**config.mk**
```make
export PLATFORM = asap7
export DESIGN_NAME = mem_dump_serializer
export DESIGN_NICKNAME = d
export VERILOG_FILES = /design/src/rtl/mem_dump_serializer.sv
export SDC_FILE = /design/constraint.sdc
export NUM_CORES = 1
export LEC_CHECK = 0
export BUFFER_PORTS_ARGS = -buffer_cell BUFx2_ASAP7_75t_R
export CAP_MARGIN = 30
export CELL_PAD_IN_SITES_DETAIL_PLACEMENT = 1
export CELL_PAD_IN_SITES_GLOBAL_PLACEMENT = 2
export CORE_ASPECT_RATIO = 1.5
export CORE_UTILIZATION = 38
export CORNER = WC
export CTS_BUF_LIST = BUFx4_ASAP7_75t_R BUFx8_ASAP7_75t_R
export CTS_CLUSTER_SIZE = 16
export DETAILED_ROUTE_END_ITERATION = 12
export GPL_ROUTABILITY_DRIVEN = 0
export PLACE_DENSITY = 0.95
export SLEW_MARGIN = 0
export SYNTH_ARGS = -nofsm -noshare
export SYNTH_HDL_FRONTEND = slang
export SYNTH_SLANG_ARGS = --single-unit
export TNS_END_PERCENT = 30
```
**constraint.sdc**
```tcl
# times in ps, capacitances in fF
create_clock -name clk -period 655 [get_ports clk]
set_input_delay 196.5 -clock clk [delete_from_list [all_inputs] [get_ports clk]]
set_output_delay 196.5 -clock clk [all_outputs]
set_load 1 [all_outputs]
```
**src/rtl/mem_dump_serializer.sv**
```systemverilog
// Walks an inclusive word-address range on memory port B and streams every word to the SPART, MSB first.
// Optional DUMP_HEX_ASCII_EN: each word goes out as upper-case ASCII hex followed by CR LF.
module mem_dump_serializer #(
   parameter int ADDR_W = 14,
   parameter int DATA_W = 32
) (
   input  logic              clk,
   input  logic              rst,
   input  logic              start,
   input  logic [ADDR_W-1:0] start_addr,
   input  logic [ADDR_W-1:0] stop_addr,
   output logic              busy,
   output logic              done,
   output logic              mem_enb,
   output logic [ADDR_W-1:0] mem_addrb,
   input  logic [DATA_W-1:0] mem_doutb,
   output logic [7:0]        tx_data,
   output logic              tx_wr,
   input  logic              tx_rdy
);
   localparam int BYTES = DATA_W / 8;
`ifdef DUMP_HEX_ASCII_EN
   localparam int UNITS = 2 * BYTES + 2;
   localparam int SHIFT = 4;
`else
   localparam int UNITS = BYTES;
   localparam int SHIFT = 8;
`endif
   localparam int CNT_W = $clog2(UNITS + 1);

   typedef enum logic [2:0] {S_IDLE, S_LOAD, S_WAIT, S_SEND, S_NEXT, S_DONE} state_t;

   state_t            state_reg, state_next;
   logic [ADDR_W-1:0] cur_reg, cur_next, last_reg, last_next, addrb_reg, addrb_next;
   logic [DATA_W-1:0] word_reg, word_next, avail_word;
   logic [CNT_W-1:0]  cnt_reg, cnt_next;
   logic              busy_reg, busy_next, done_reg, done_next;
   logic              enb_reg, enb_next, tx_wr_reg, tx_wr_next, fire;
   logic [7:0]        tx_data_reg, tx_data_next, unit_byte;

   // During WAIT the fresh read data is used directly so the first strobe lands in the first SEND cycle.
   assign avail_word = (state_reg == S_WAIT) ? mem_doutb : word_reg;

`ifdef DUMP_HEX_ASCII_EN
   logic [3:0] nibble;
   always_comb begin
      nibble = avail_word[DATA_W-1 -: 4];
      if (cnt_reg == CNT_W'(UNITS - 2))
         unit_byte = 8'h0D;
      else if (cnt_reg == CNT_W'(UNITS - 1))
         unit_byte = 8'h0A;
      else if (nibble < 4'd10)
         unit_byte = 8'h30 + {4'h0, nibble};
      else
         unit_byte = 8'h37 + {4'h0, nibble};
   end
`else
   assign unit_byte = avail_word[DATA_W-1 -: 8];
`endif

   always_comb begin
      state_next   = state_reg;
      cur_next     = cur_reg;
      last_next    = last_reg;
      word_next    = word_reg;
      cnt_next     = cnt_reg;
      tx_data_next = tx_data_reg;
      tx_wr_next   = 1'b0;
      addrb_next   = addrb_reg;
      fire         = 1'b0;
      case (state_reg)
         S_IDLE: begin
            if (start) begin
               cur_next   = start_addr;
               last_next  = stop_addr;
               state_next = (start_addr > stop_addr) ? S_DONE : S_LOAD;
            end
         end
         S_LOAD: begin
            cnt_next   = '0;
            state_next = S_WAIT;
         end
         S_WAIT: begin
            word_next  = mem_doutb;
            fire       = tx_rdy && !tx_wr_reg;
            state_next = S_SEND;
         end
         S_SEND: begin
            // A strobe in the previous cycle masks tx_rdy, since TBR falls one cycle late.
            fire = tx_rdy && !tx_wr_reg && (cnt_reg < CNT_W'(UNITS));
            if (cnt_reg == CNT_W'(UNITS))
               state_next = S_NEXT;
         end
         S_NEXT: begin
            if (cur_reg == last_reg) begin
               state_next = S_DONE;
            end else begin
               cur_next   = cur_reg + ADDR_W'(1);
               state_next = S_LOAD;
            end
         end
         S_DONE:  state_next = S_IDLE;
         default: state_next = S_IDLE;
      endcase

      if (fire) begin
         tx_wr_next   = 1'b1;
         tx_data_next = unit_byte;
         word_next    = avail_word << SHIFT;
         cnt_next     = cnt_reg + CNT_W'(1);
      end

      enb_next = (state_next == S_LOAD);
      if (enb_next)
         addrb_next = cur_next;
      done_next = (state_reg == S_DONE);
      busy_next = (state_next != S_IDLE) || (state_reg == S_DONE);
   end

   always_ff @(posedge clk) begin
      if (rst) begin
         state_reg   <= S_IDLE;
         cur_reg     <= '0;
         last_reg    <= '0;
         word_reg    <= '0;
         cnt_reg     <= '0;
         busy_reg    <= 1'b0;
         done_reg    <= 1'b0;
         enb_reg     <= 1'b0;
         addrb_reg   <= '0;
         tx_data_reg <= '0;
         tx_wr_reg   <= 1'b0;
      end else begin
         state_reg   <= state_next;
         cur_reg     <= cur_next;
         last_reg    <= last_next;
         word_reg    <= word_next;
         cnt_reg     <= cnt_next;
         busy_reg    <= busy_next;
         done_reg    <= done_next;
         enb_reg     <= enb_next;
         addrb_reg   <= addrb_next;
         tx_data_reg <= tx_data_next;
         tx_wr_reg   <= tx_wr_next;
      end
   end

   assign busy      = busy_reg;
   assign done      = done_reg;
   assign mem_enb   = enb_reg;
   assign mem_addrb = addrb_reg;
   assign tx_data   = tx_data_reg;
   assign tx_wr     = tx_wr_reg;
endmodule
```
# After elaboration in Yosys (flattened, before gate mapping)
# Cells that the tools add are included.
[word_totals]
register_bits = 92
latch_bits = 0
ram_bits = 0
romBits = 0
in_bits = 64
out_inout_bits = 26
elab_cells = 47
memories = 0
[op_classes]
n_addsub = 2
n_mul = 0
n_div = 0
order_cmp = 2
n_eq_ne = 8
shifts = 0
muxes = 14
bitwise = 0
n_reduce_logical = 9
[op_table]
columns = ["op", "n"]
rows = [
  ["2-to-1 mux 32 bit", 2],
  ["2-to-1 mux 14 bit", 2],
  ["one-hot mux 14 bit (2 select lines)", 1],
  ["2-to-1 mux 3 bit", 6],
  ["one-hot mux 3 bit (5 select lines)", 1],
  ["adder 14 x 1 -> 14 bit (second input constant)", 1],
  ["equality test 14 bit", 1],
  ["> comparator 14 bit", 1],
  ["equality test 3 bit (second input constant)", 3],
  ["equality test 3 x 1 -> 1 bit (second input constant)", 2],
  ["equality test 3 x 2 -> 1 bit (second input constant)", 2],
  ["adder 3 x 1 -> 3 bit (second input constant)", 1],
  ["zero test 3 bit", 1],
  ["less-than comparator 3 bit (second input constant)", 1],
  ["nonzero test 3 bit", 1],
  ["logical AND 1 bit", 2],
  ["one-hot mux 1 bit (2 select lines)", 1],
  ["AND reduction 2 bit", 1],
  ["nonzero test 2 bit", 1],
  ["OR reduction 2 bit", 1],
  ["zero test 1 bit", 1],
  ["logical OR 1 bit", 1],
  ["2-to-1 mux 1 bit", 1],
]

# Depth between registers and ports, before layout
# Gate-level depths: netlist of the first run.
[logic_depth]
word_depth = 6
mapped_depth = 11
ltp_nobuf = 8

# Least setup slack after synthesis of the first run
# No wires, ideal clock.
[synth_path]
path_type = "input -> register"
from = "input start_addr[5]"
to = "register addrb_reg[9], in the netlist mem_addrb[9]"
setup_time_ps = 28.3
arrival_ps = 552.9
required_ps = 626.7
path_slack_ps = 73.8
cell_stages = 9
path_buffers = 1
cell_sequence = "XOR2x2 > AO221x1 > AO21x1 > OR4x1 > OA21x2 > AO21x2 > BUFx6f > AOI211x1 > OA21x2"
[synth_via]
elab_chain_len = 5
[synth_lines]
columns = ["element", "line_no", "text"]
rows = [
  ["start: declaration", "10", "input logic [ADDR_W-1:0] start_addr,"],
  ["> comparator 14 bit", "76", "state_next = (start_addr > stop_addr) ? S_DONE : S_LOAD;"],
  ["2-to-1 mux 3 bit", "76", ""],
  ["2-to-1 mux 3 bit", "73", "if (start) begin"],
  ["one-hot mux 3 bit (5 select lines)", "71", "case (state_reg)"],
  ["equality test 3 x 1 -> 1 bit", "113", "enb_next = (state_next == S_LOAD);"],
  ["end signal: assignment", "142", "addrb_reg <= addrb_next;"],
  ["end: declaration", "34", "logic [ADDR_W-1:0] cur_reg, cur_next, last_reg, last_next, addrb_reg, addrb_next;"],
]
# Every way passes these cells.
# A chain may end at the register's enable or synchronous reset.

# Worst setup path after layout of the first run
[layout_path]
from = "register cur_reg[6]"
to = "register cur_reg[3]"
[layout_via]
elab_chain_len = 3
[layout_lines]
columns = ["element", "line_no", "text"]
rows = [
  ["start: declaration", "34", ""],
  ["start signal: assignment", "135", "cur_reg <= cur_next;"],
  ["equality test 14 bit", "95", "if (cur_reg == last_reg) begin"],
  ["2-to-1 mux 14 bit", "95", ""],
  ["one-hot mux 14 bit (2 select lines)", "71", ""],
]
# Every way passes these cells.

==> results of run 1 <==
## routing by layer
layer | track usage, % | up-vias | share of wire (%)
M2 | 14.7 | 2906 | 34
M6 | 0 | 0 | 0
M3 | 19.5 | 216 | 57
M5 | 2.83 | 0 | 3.9
M1 | - | 2148 | -
M7 | 0 | - | 0
M4 | 1.74 | 56 | 5.6
## synth_stat cells (all sizes together)
master and count:
OAI21 10, OA22 2, MAJ 2, OR3 17, AOI211 9, AO221 3, OA222 2, DFFHQN 92
NAND2 48, AOI21 25, BUF 71, AND4 3, OR5 4, AOI221 2, XOR2 16, NAND3 1
INV 71, XNOR2 12, OA21 14, AO22 3, AO211 1, AO21 48, AND2 16, OR4 9
AND3 16, OR2 17, OA211 52, NOR2 41, OAI22 9
## power groups by stage
stage,Clock [uW],Sequential (uW),Combinational (uW)
2_1_floorplan,0,173,110
3_3_place_gp,0,175,123
3_5_place_dp,0,175,125
4_1_cts,73.8,170,126
5_1_grt,77.0,171,131
6_report,72.5,170,125
## path summary, 6_finish.rpt
check / endpoint
setup / recovery: cur_reg[3]
hold / removal: tx_data[3]
setup reg to reg: cur_reg[3]
hold reg to reg: tx_data[3]
## cell type report
type | count | share of cell area, %
multi-input cells | 382 | 48.6
clock buffers | 10 | 1.29
flip-flops and latches | 92 | 31.8
well taps | 128 | 4.42
repair buffers | 109 | 9.49
inverters | 71 | 3.69
clock inverters | 5 | 0.760
## critical path, stage by stage (launching register included)
cell and delay, ps:
DFFHQNx1 109, XOR2x2 52, OR4x1 59, OR5x1 110, OAI21x1 77, BUFx2 58
OAI21x1 16, AO21x1 32, OA211x2 59, NOR2x1 18
## stage by stage
stage / hold WS (ps) / total power, uW
6_report: 77.4 / 367
5_1_grt: 80.5 / 379
4_1_cts: 78.2 / 369
3_5_place_dp: 77.7 / 300
3_3_place_gp: 77.0 / 298
2_1_floorplan: 74.7 / 284
## cell families (layout without fill, tap and decap cells)
kind of cell,count (synthesis),in the layout,share of synthesized area [%]
simple gates,172,172,20.2
compound gates,180,180,27.2
flops,92,92,35.1
xor+xnor,28,28,5.91
fa+ha+maj,2,2,0.343
buf+inv,142,195,11.3
==> flow_summary.toml, run 1 <==
[placed_design]
post-place-cells = 782
post-place-ws_ps = 19.0
port_buffers = 89
placed_area_sq_um = 82.7
hpwl_microns = 1340

[power]
intPower_uw = 247
p_leak_uw = 0.982
vdd_drop_max_v = 0.00120
switchingPower_uw = 119
p_sw_share_pct = 32.5
p_clk_share_pct = 19.7
comb_power_share_pct = 34.1
cellPowerDensity_nw_per_um2 = 4340
p_seq_share_pct = 46.2

[drt]
drc = 0
via_per_inst = 6.68
vias = 5326
wirelength_microns = 1710
drtPass1Iterations = 3
wl_per_cell_microns = 2.14
dr.first_iter.drc_count = 65
drt-m2-wl_microns = 579
wl_m4_microns = 95
route.m3.wl_microns = 964
ant_nets = 0

[setup_path]
critPathRequiredTime_ps = 729
crit_type = "flop to flop"
startpoint = "cur_reg[6]"
worst-path-max-fanout = 8
worstSetupEndpointType = "flop"
cp.arrival_ps = 688
startpoint_type = "flop"
r2r_start = "cur_reg[6]"
reg2reg_slack_ps = 42
worst_r2r_path_depth = 9

[cells_and_area]
final_area_sq_um = 84.5
mostFrequentLayoutCells = "106 x BUFx2, 92 x DFFHQNx1, 70 x INVx1, 52 x OA211x2, 48 x NAND2x1"
antenna_cells = 0
multi_input_area_sq_um = 41.0
stdcell_count = 797
final_util_pct = 42.3
final.fill_count = 1268
drive_above_1_share_pct = 39.0
layout.cells.most_common = "BUFx2"
largest_reg_flops = 32
regArea_sq_um = 26.8
area_growth_pct = 10.4
final_nets = 729

[sta]
rsz0062_at_grt = "no"
setup_violations = 0
timing.fmax_ghz = 1.63
setup_slack_ps = 41.6
tns_ps = 0
slew_headroom_pct = 31.0
min_period_ps = 613
finalHoldViolCount = 0
clock-skew-final_ps = 7.13
tightest_slew_ps = 221
slew_viol_final = 0
post-route-period-util_pct = 93.7

[synthesis]
ys_types = 38
ys_warn_count = 1
ys_seq_area_share_pct = 35.1
yosys.area.top_type = "DFFHQNx1"
synth_cells = 616
synth_seq_cells = 92
netlist_area_sq_um = 76.5
synth_top_area_share_pct = 35.1
syn_nets = 680
avgSynthCellArea_sq_um = 0.124
synth_area_leaders = "DFFHQNx1 35%, OA211x2 7.9%, BUFx2 6.0%"

[die]
num_io_pins = 90
start_util_pct = 38.3
dieWidth_microns = 13.6
die_h_microns = 19.4
die-area_sq_um = 263
row_count = 64
core_sq_um = 200

[clocking]
clk_path_buf_depth = 2
cts_tree = "done"
cts-root-buf = "BUFx4"
ctsHoldBuffers = 0
h-tree-depth = 3
worstSkewPairLatency_ps = 95
clock-sinks = 92
cts_setup_buffers = 0
cts_buffers = 9
cts.repair.resized = 0
cts.clk_slew.worst_paths_ps = 42

[grt]
grt_overflow = 0
grt_pass1_wl_microns = 2670
grt_max_degree = 45
grt_util_all_layers_pct = 8.10
grt_pass1_vias = 5504

[hold_path]
min_from = "tx_data[3]"
hold_class = "flop to flop"
hold-path-cell-count = 1

[flow_run]
maxCapViolCount = 0

[outcome]
outcome = "finished clean"
Note: power is estimated with default switching activity, not from simulation.
==> run 2: changes to the inputs <==
--- a/config.mk
+++ b/config.mk
@@ -5,6 +5,7 @@
 export SDC_FILE = /design/constraint.sdc
 export NUM_CORES = 1
 export LEC_CHECK = 0
+export ABC_AREA = 1
 export BUFFER_PORTS_ARGS = -buffer_cell BUFx2_ASAP7_75t_R
 export CAP_MARGIN = 30
 export CELL_PAD_IN_SITES_DETAIL_PLACEMENT = 1
==> run 2 against run 1 <==
  * Global-route usage fell by 0.65 points
  * Total power rose by 16%
  * Cell count rose by 7.8%
  * Wire length fell by 5.7%
  * Sequential power rose by 4%
  * Non-clock buffer count fell by 10
  * Via count fell by 0.81%
  * Sequential cell count did not move
  * Worst setup slack improved by 79 ps
  * Die area rose by 4.2%
  * Critical path type unchanged
  * Critical endpoint is now mem_addrb[10]
  * Largest cell class unchanged
  * Highest routed layer unchanged
==> flow_summary.toml, run 2 <==
[outcome]
outcome = "finished clean"

[cells_and_area]
drive_above_1_share_pct = 30.6
final.fill_count = 1353
mostFrequentLayoutCells = "96 x BUFx2, 92 x DFFHQNx1, 89 x INVx1, 78 x NOR2x1, 52 x NAND2x1"
antenna_cells = 0
largest_reg_flops = 32
layout.cells.most_common = "BUFx2"
area_growth_pct = 12.7
final_nets = 788
final_util_pct = 43.5

[power]
cellPowerDensity_nw_per_um2 = 4710
p_leak_uw = 1.03
p_sw_share_pct = 36.8
intPower_uw = 268
p_seq_share_pct = 41.3
p_clk_share_pct = 18.6
finalPower_uw = 425
comb_power_share_pct = 40.1
vdd_drop_max_v = 0.00113
switchingPower_uw = 157

[die]
dieWidth_microns = 13.9
core_sq_um = 208
num_io_pins = 90
start_util_pct = 38.6
row_count = 65
die-area_sq_um = 274
die_h_microns = 19.8

[synthesis]
synthFlopType = "DFFHQNx1"
yosys.area.top_type = "DFFHQNx1"
synthArstFlopShare_pct = 0
synth_seq_cells = 92
syn_nets = 712
synth_area_leaders = "DFFHQNx1 33%, NOR2x1 8.5%, AOI21x1 6.1%"
ys_types = 30
synth_cells = 648
ys_seq_area_share_pct = 33.5
synth.most_common_cell = "DFFHQNx1"
avgSynthCellArea_sq_um = 0.124
ys_warn_count = 1
netlist_area_sq_um = 80.1
synth_common_cells = "92 x DFFHQNx1, 89 x INVx1, 78 x NOR2x1, 52 x NAND2x1, 47 x AO21x1"
synth_top_area_share_pct = 33.5

[drt]
via_per_inst = 6.15
wl_per_cell_microns = 1.87
dr.first_iter.drc_count = 70
route.m3.wl_microns = 885
ant_nets = 0
vias = 5283
drt-m2-wl_microns = 590
wl_m4_microns = 81
drc = 0
top_layer = "M5"
drtPass1Iterations = 2
wirelength_microns = 1610

[clocking]
cts.clk_slew.worst_paths_ps = 45
cts-root-buf = "BUFx4"
h-tree-depth = 3
cts_buffers = 9
cts_setup_buffers = 0
clock-sinks = 92
worstSkewPairLatency_ps = 98
ctsHoldBuffers = 0
clk_path_buf_depth = 2
cts.repair.resized = 0
cts_tree = "done"

[hold_path]
hold_class = "flop to flop"

[setup_path]
critPathRequiredTime_ps = 731
cp.arrival_ps = 610
worstSetupEndpointType = "flop"
startpoint_type = "flop"
worst-path-max-fanout = 15
crit_type = "flop to flop"

[sta]
tightest_slew_ps = 206
tns_ps = 0
slew_headroom_pct = 35.8
clock-skew-final_ps = 6.98
min_period_ps = 534
slew_viol_final = 0
post-route-period-util_pct = 81.6
setup_violations = 0
finalHoldViolCount = 0
fin_hold_ws_ps = 98.5
timing.fmax_ghz = 1.87
rsz0062_at_grt = "no"

[grt]
grt_util_all_layers_pct = 7.45
grt_max_degree = 36
grt_pass1_vias = 5534
grt_pass1_wl_microns = 2620
grt_overflow = 0

[placed_design]
port_buffers = 89
hpwl_microns = 1320

[flow_run]
maxCapViolCount = 0
[run 2: final cells by class]
| class | instances | area [sq um] | area share (%) |
|---|---|---|---|
| multi-input combinational | 431 | 46.3 | 51.3 |
| sequential | 92 | 26.8 | 29.7 |
| timing repair buffer | 99 | 7.32 | 8.11 |
| inverter | 91 | 4.05 | 4.49 |
| tap | 130 | 3.79 | 4.20 |
| clock buffer | 11 | 1.20 | 1.32 |
| clock inverter | 5 | 0.758 | 0.840 |
[run 2: per-stage QoR]
step	setup slack, ps	instance area [sq um]	std cells
3_5_place_dp	42.7	88.3	843
6_report	121	90.3	859
3_3_place_gp	49.9	88.3	843
4_1_cts	118	90.3	859
5_1_grt	101	90.3	859
2_1_floorplan	96.7	80.1	648
[run 2: path summary, 6_finish.rpt]
check,start,to,slack (ps),depth (start not counted)
worst min register to register,tx_data[4],tx_data[4],98,2
worst min-delay path,tx_data[4],tx_data[4],98,2
worst max register to register,cur_reg[5],mem_addrb[10],121,11
worst max-delay path,cur_reg[5],mem_addrb[10],121,11
[run 2: per-layer routing]
layer | vias up | GRT usage (%)
M7 | - | 0
M6 | 0 | 0
M5 | 0 | 2.36
M4 | 42 | 1.81
M3 | 175 | 17.2
M2 | 2854 | 14.5
M1 | 2212 | -
[run 2: logic make-up (layout without fill, tap and decap cells)]
group	count (synthesis)	in the layout	share of synthesized area (%)
XOR/XNOR	38	38	7.75
buffers and inverters	125	206	8.68
AND/OR/NAND/NOR	214	214	25.5
flip-flops	92	92	33.5
AO/OA/AOI/OAI	179	179	24.6
[run 2: power groups by stage]
stage	sequential [uW]	combinational (uW)	clock (uW)
finish	176	170	79.1
CTS	176	172	80.0
global placement	181	168	0
detailed placement	182	171	0
global route	177	180	83.7
floorplan	178	152	0
[run 2: worst max-delay path, cell delays in order, from the launching register on]
cell and delay, ps:
DFFHQNx1 120, XNOR2x2 74, NAND2x2 21, NOR2x2 22
NAND2x2 25, NOR2x2 30, AOI21x1 29, OAI21x1 38
NOR2x2 31, BUFx3 64, OAI21x1 29, NOR2x1 23
==> run 3: changes to the inputs <==
--- a/config.mk
+++ b/config.mk
@@ -11,13 +11,13 @@
 export CELL_PAD_IN_SITES_DETAIL_PLACEMENT = 1
 export CELL_PAD_IN_SITES_GLOBAL_PLACEMENT = 2
 export CORE_ASPECT_RATIO = 1.5
-export CORE_UTILIZATION = 38
+export CORE_UTILIZATION = 34
 export CORNER = WC
 export CTS_BUF_LIST = BUFx4_ASAP7_75t_R BUFx8_ASAP7_75t_R
 export CTS_CLUSTER_SIZE = 16
 export DETAILED_ROUTE_END_ITERATION = 12
 export GPL_ROUTABILITY_DRIVEN = 0
-export PLACE_DENSITY = 0.95
+export PLACE_DENSITY = 0.91
 export SLEW_MARGIN = 0
 export SYNTH_ARGS = -nofsm -noshare
 export SYNTH_HDL_FRONTEND = slang
==> constraint.sdc (replaced) <==
# times in ps, capacitances in fF
create_clock -name clk -period 459 [get_ports clk]
set_input_delay 137.7 -clock clk [delete_from_list [all_inputs] [get_ports clk]]
set_output_delay 137.7 -clock clk [all_outputs]
set_load 1 [all_outputs]
==> run 3 against run 2 <==
  * The run now ends with negative setup slack unresolved
  * Wire length increased by 2.8%
  * Die area increased by 10%
  * Fmax is 13% higher
  * Sequential cell count did not move
  * Critical path depth up 1
  * Clock-buffer cell count fell by 1
  * Worst setup slack worse by 130 ps
  * Critical path type unchanged
  * Critical endpoint is now mem_addrb[4]
  * Largest power group is now combinational cells
==> flow_summary.toml, run 3 (synthesis gave the netlist of run 2 again) <==
[outcome]
outcome = "complete, but fails checks"
violations = "negative setup slack"

[cells_and_area]
largest_reg_flops = 32
antenna_cells = 0
final.fill_count = 1526
mostFrequentLayoutCells = "160 x BUFx2, 92 x DFFHQNx1, 88 x INVx1, 75 x NOR2x1, 50 x NAND2x1"
layout.cells.most_common = "BUFx2"
stdcell_count = 952
final_nets = 873
drive_above_1_share_pct = 38.6
area_growth_pct = 22.4

[setup_path]
critPathBufInv = 2
critPathRequiredTime_ps = 539
crit_chain = "BUFx2 -> XOR2x2 -> NOR2x1 -> NAND2x1 -> NOR2x1 -> NAND2x1 -> NAND2x1 -> BUFx2 -> OAI21x1 -> OAI21x1 -> NAND2x1 -> AOI21x1"
slowest_delay_ps = 105
slowest_stage = "DFFHQNx1"
path_delay_family = "simple AND/OR/NAND/NOR gates"
worstSetupEndpointType = "flop"
crit_path_frequent_cell = "NAND2x1"
startpoint_type = "flop"
crit_type = "flop to flop"
worst-path-max-fanout = 3
cp.arrival_ps = 551

[drt]
wl_per_cell_microns = 1.74
ant_nets = 0
wirelength_microns = 1650
dr.first_iter.drc_count = 95
via_per_inst = 5.85
drtPass1Iterations = 2
vias = 5568
drc = 0

[hold_path]
hold_class = "input port to flop"

[sta]
clock-skew-final_ps = 7.68
tightest_slew_ps = 150
post-route-period-util_pct = 103
rsz0062_at_grt = "yes"
setup_slack_ps = -11.9
slew_viol_final = 0
timing.fmax_ghz = 2.12
setup_violations = 7
finalHoldViolCount = 0
slew_headroom_pct = 53.0
min_period_ps = 471

[power]
intPower_uw = 395
p_sw_share_pct = 36.9
cellPowerDensity_nw_per_um2 = 6410
comb_power_share_pct = 43.0
vdd_drop_max_v = 0.00152
p_clk_share_pct = 17.8
switchingPower_uw = 232
p_seq_share_pct = 39.2
p_leak_uw = 1.17

[clocking]
clock-sinks = 92
cts_buffers = 9
h-tree-depth = 3
cts-root-buf = "BUFx4"
ctsHoldBuffers = 0
worstSkewPairLatency_ps = 100
cts_tree = "done"
cts.clk_slew.worst_paths_ps = 47
clk_path_buf_depth = 2

[placed_design]
post-place-cells = 920
port_buffers = 89
post-place-ws_ps = -68.4
hpwl_microns = 1310

[grt]
grt_pass1_vias = 5602
grt_util_all_layers_pct = 6.84
grt_overflow = 0
grt_pass1_wl_microns = 2630
grt_max_degree = 36

[die]
num_io_pins = 90
dieWidth_microns = 14.5
start_util_pct = 34.5
core_sq_um = 232
row_count = 69
die-area_sq_um = 302
die_h_microns = 20.8

[flow_run]
maxCapViolCount = 0
-- run 3: through the flow --
step                      hold WS, ps  cell area, sq um  TNS, ps  util (%)  total power (uW)
after CTS                        80.1              96.6    -29.5      41.6               627
after detailed placement         98.4              94.1     -796      40.5               520
after global placement           97.7              94.1     -750      40.5               516
after floorplan                  98.4              80.2     -359         -               471
final                            84.3              98.1    -24.2      42.2               629
after global routing             76.9              98.1     -382      42.2               654
-- run 3: area by class of cell --
| type | instances | area [sq um] | share of cell area [%] |
|---|---|---|---|
| Clock inverter | 6 | 1.27 | 1.29 |
| Timing Repair Buffer | 183 | 14.1 | 14.4 |
| Tap cell | 138 | 4.02 | 4.10 |
| Sequential cell | 92 | 26.8 | 27.4 |
| Multi-Input combinational cell | 431 | 46.6 | 47.5 |
| Clock buffer | 10 | 1.02 | 1.04 |
| Timing Repair inverter | 1 | 0.102 | 0.104 |
| Inverter | 91 | 4.08 | 4.16 |
-- run 3: power groups by stage --
stage	Sequential, uW	Clock (uW)	Combinational, uW
final	246	112	271
after global routing	248	120	285
after CTS	247	115	265
after detailed placement	256	0	264
after global placement	255	0	261
after floorplan	254	0	217
-- run 3: worst register-to-register path, stage delays in order (launching register included) --
cell      delay (ps)
DFFHQNx1         105
BUFx2             44
XOR2x2            41
NOR2x1            17
NAND2x1           18
NOR2x1            29
NAND2x1           34
NAND2x1           40
BUFx2             39
OAI21x1           15
OAI21x1           30
NAND2x1           22
AOI21x1           19
-- run 3: per-layer routing --
| layer | global-route usage, % | routed length (microns) | vias to the layer above |
|---|---|---|---|
| M7 | 0 | 0 | - |
| M6 | 0 | 0 | 0 |
| M5 | 2.43 | 57 | 0 |
| M4 | 1.62 | 83 | 44 |
| M3 | 15.3 | 891 | 162 |
| M2 | 13.5 | 622 | 2979 |
| M1 | - | - | 2383 |
-- run 3: final timing paths --
path         startpoint           end  slack (ps)  cells past startpoint
max          cur_reg[5]  mem_addrb[4]         -12                     12
min                 rst         tx_wr          84                      3
max reg2reg  cur_reg[5]  mem_addrb[4]         -12                     12
min reg2reg  tx_data[6]    tx_data[6]          98                      2
-- run 3: timing repair --
action | CTS | global route
hold endpoints to repair | 0 | 0
setup buffers | 2 | 12
pin swaps | 6 | 10
gates resized for setup | 1 | 10
cloned | 0 | 2
endpoints found under the setup margin | 14 | 24
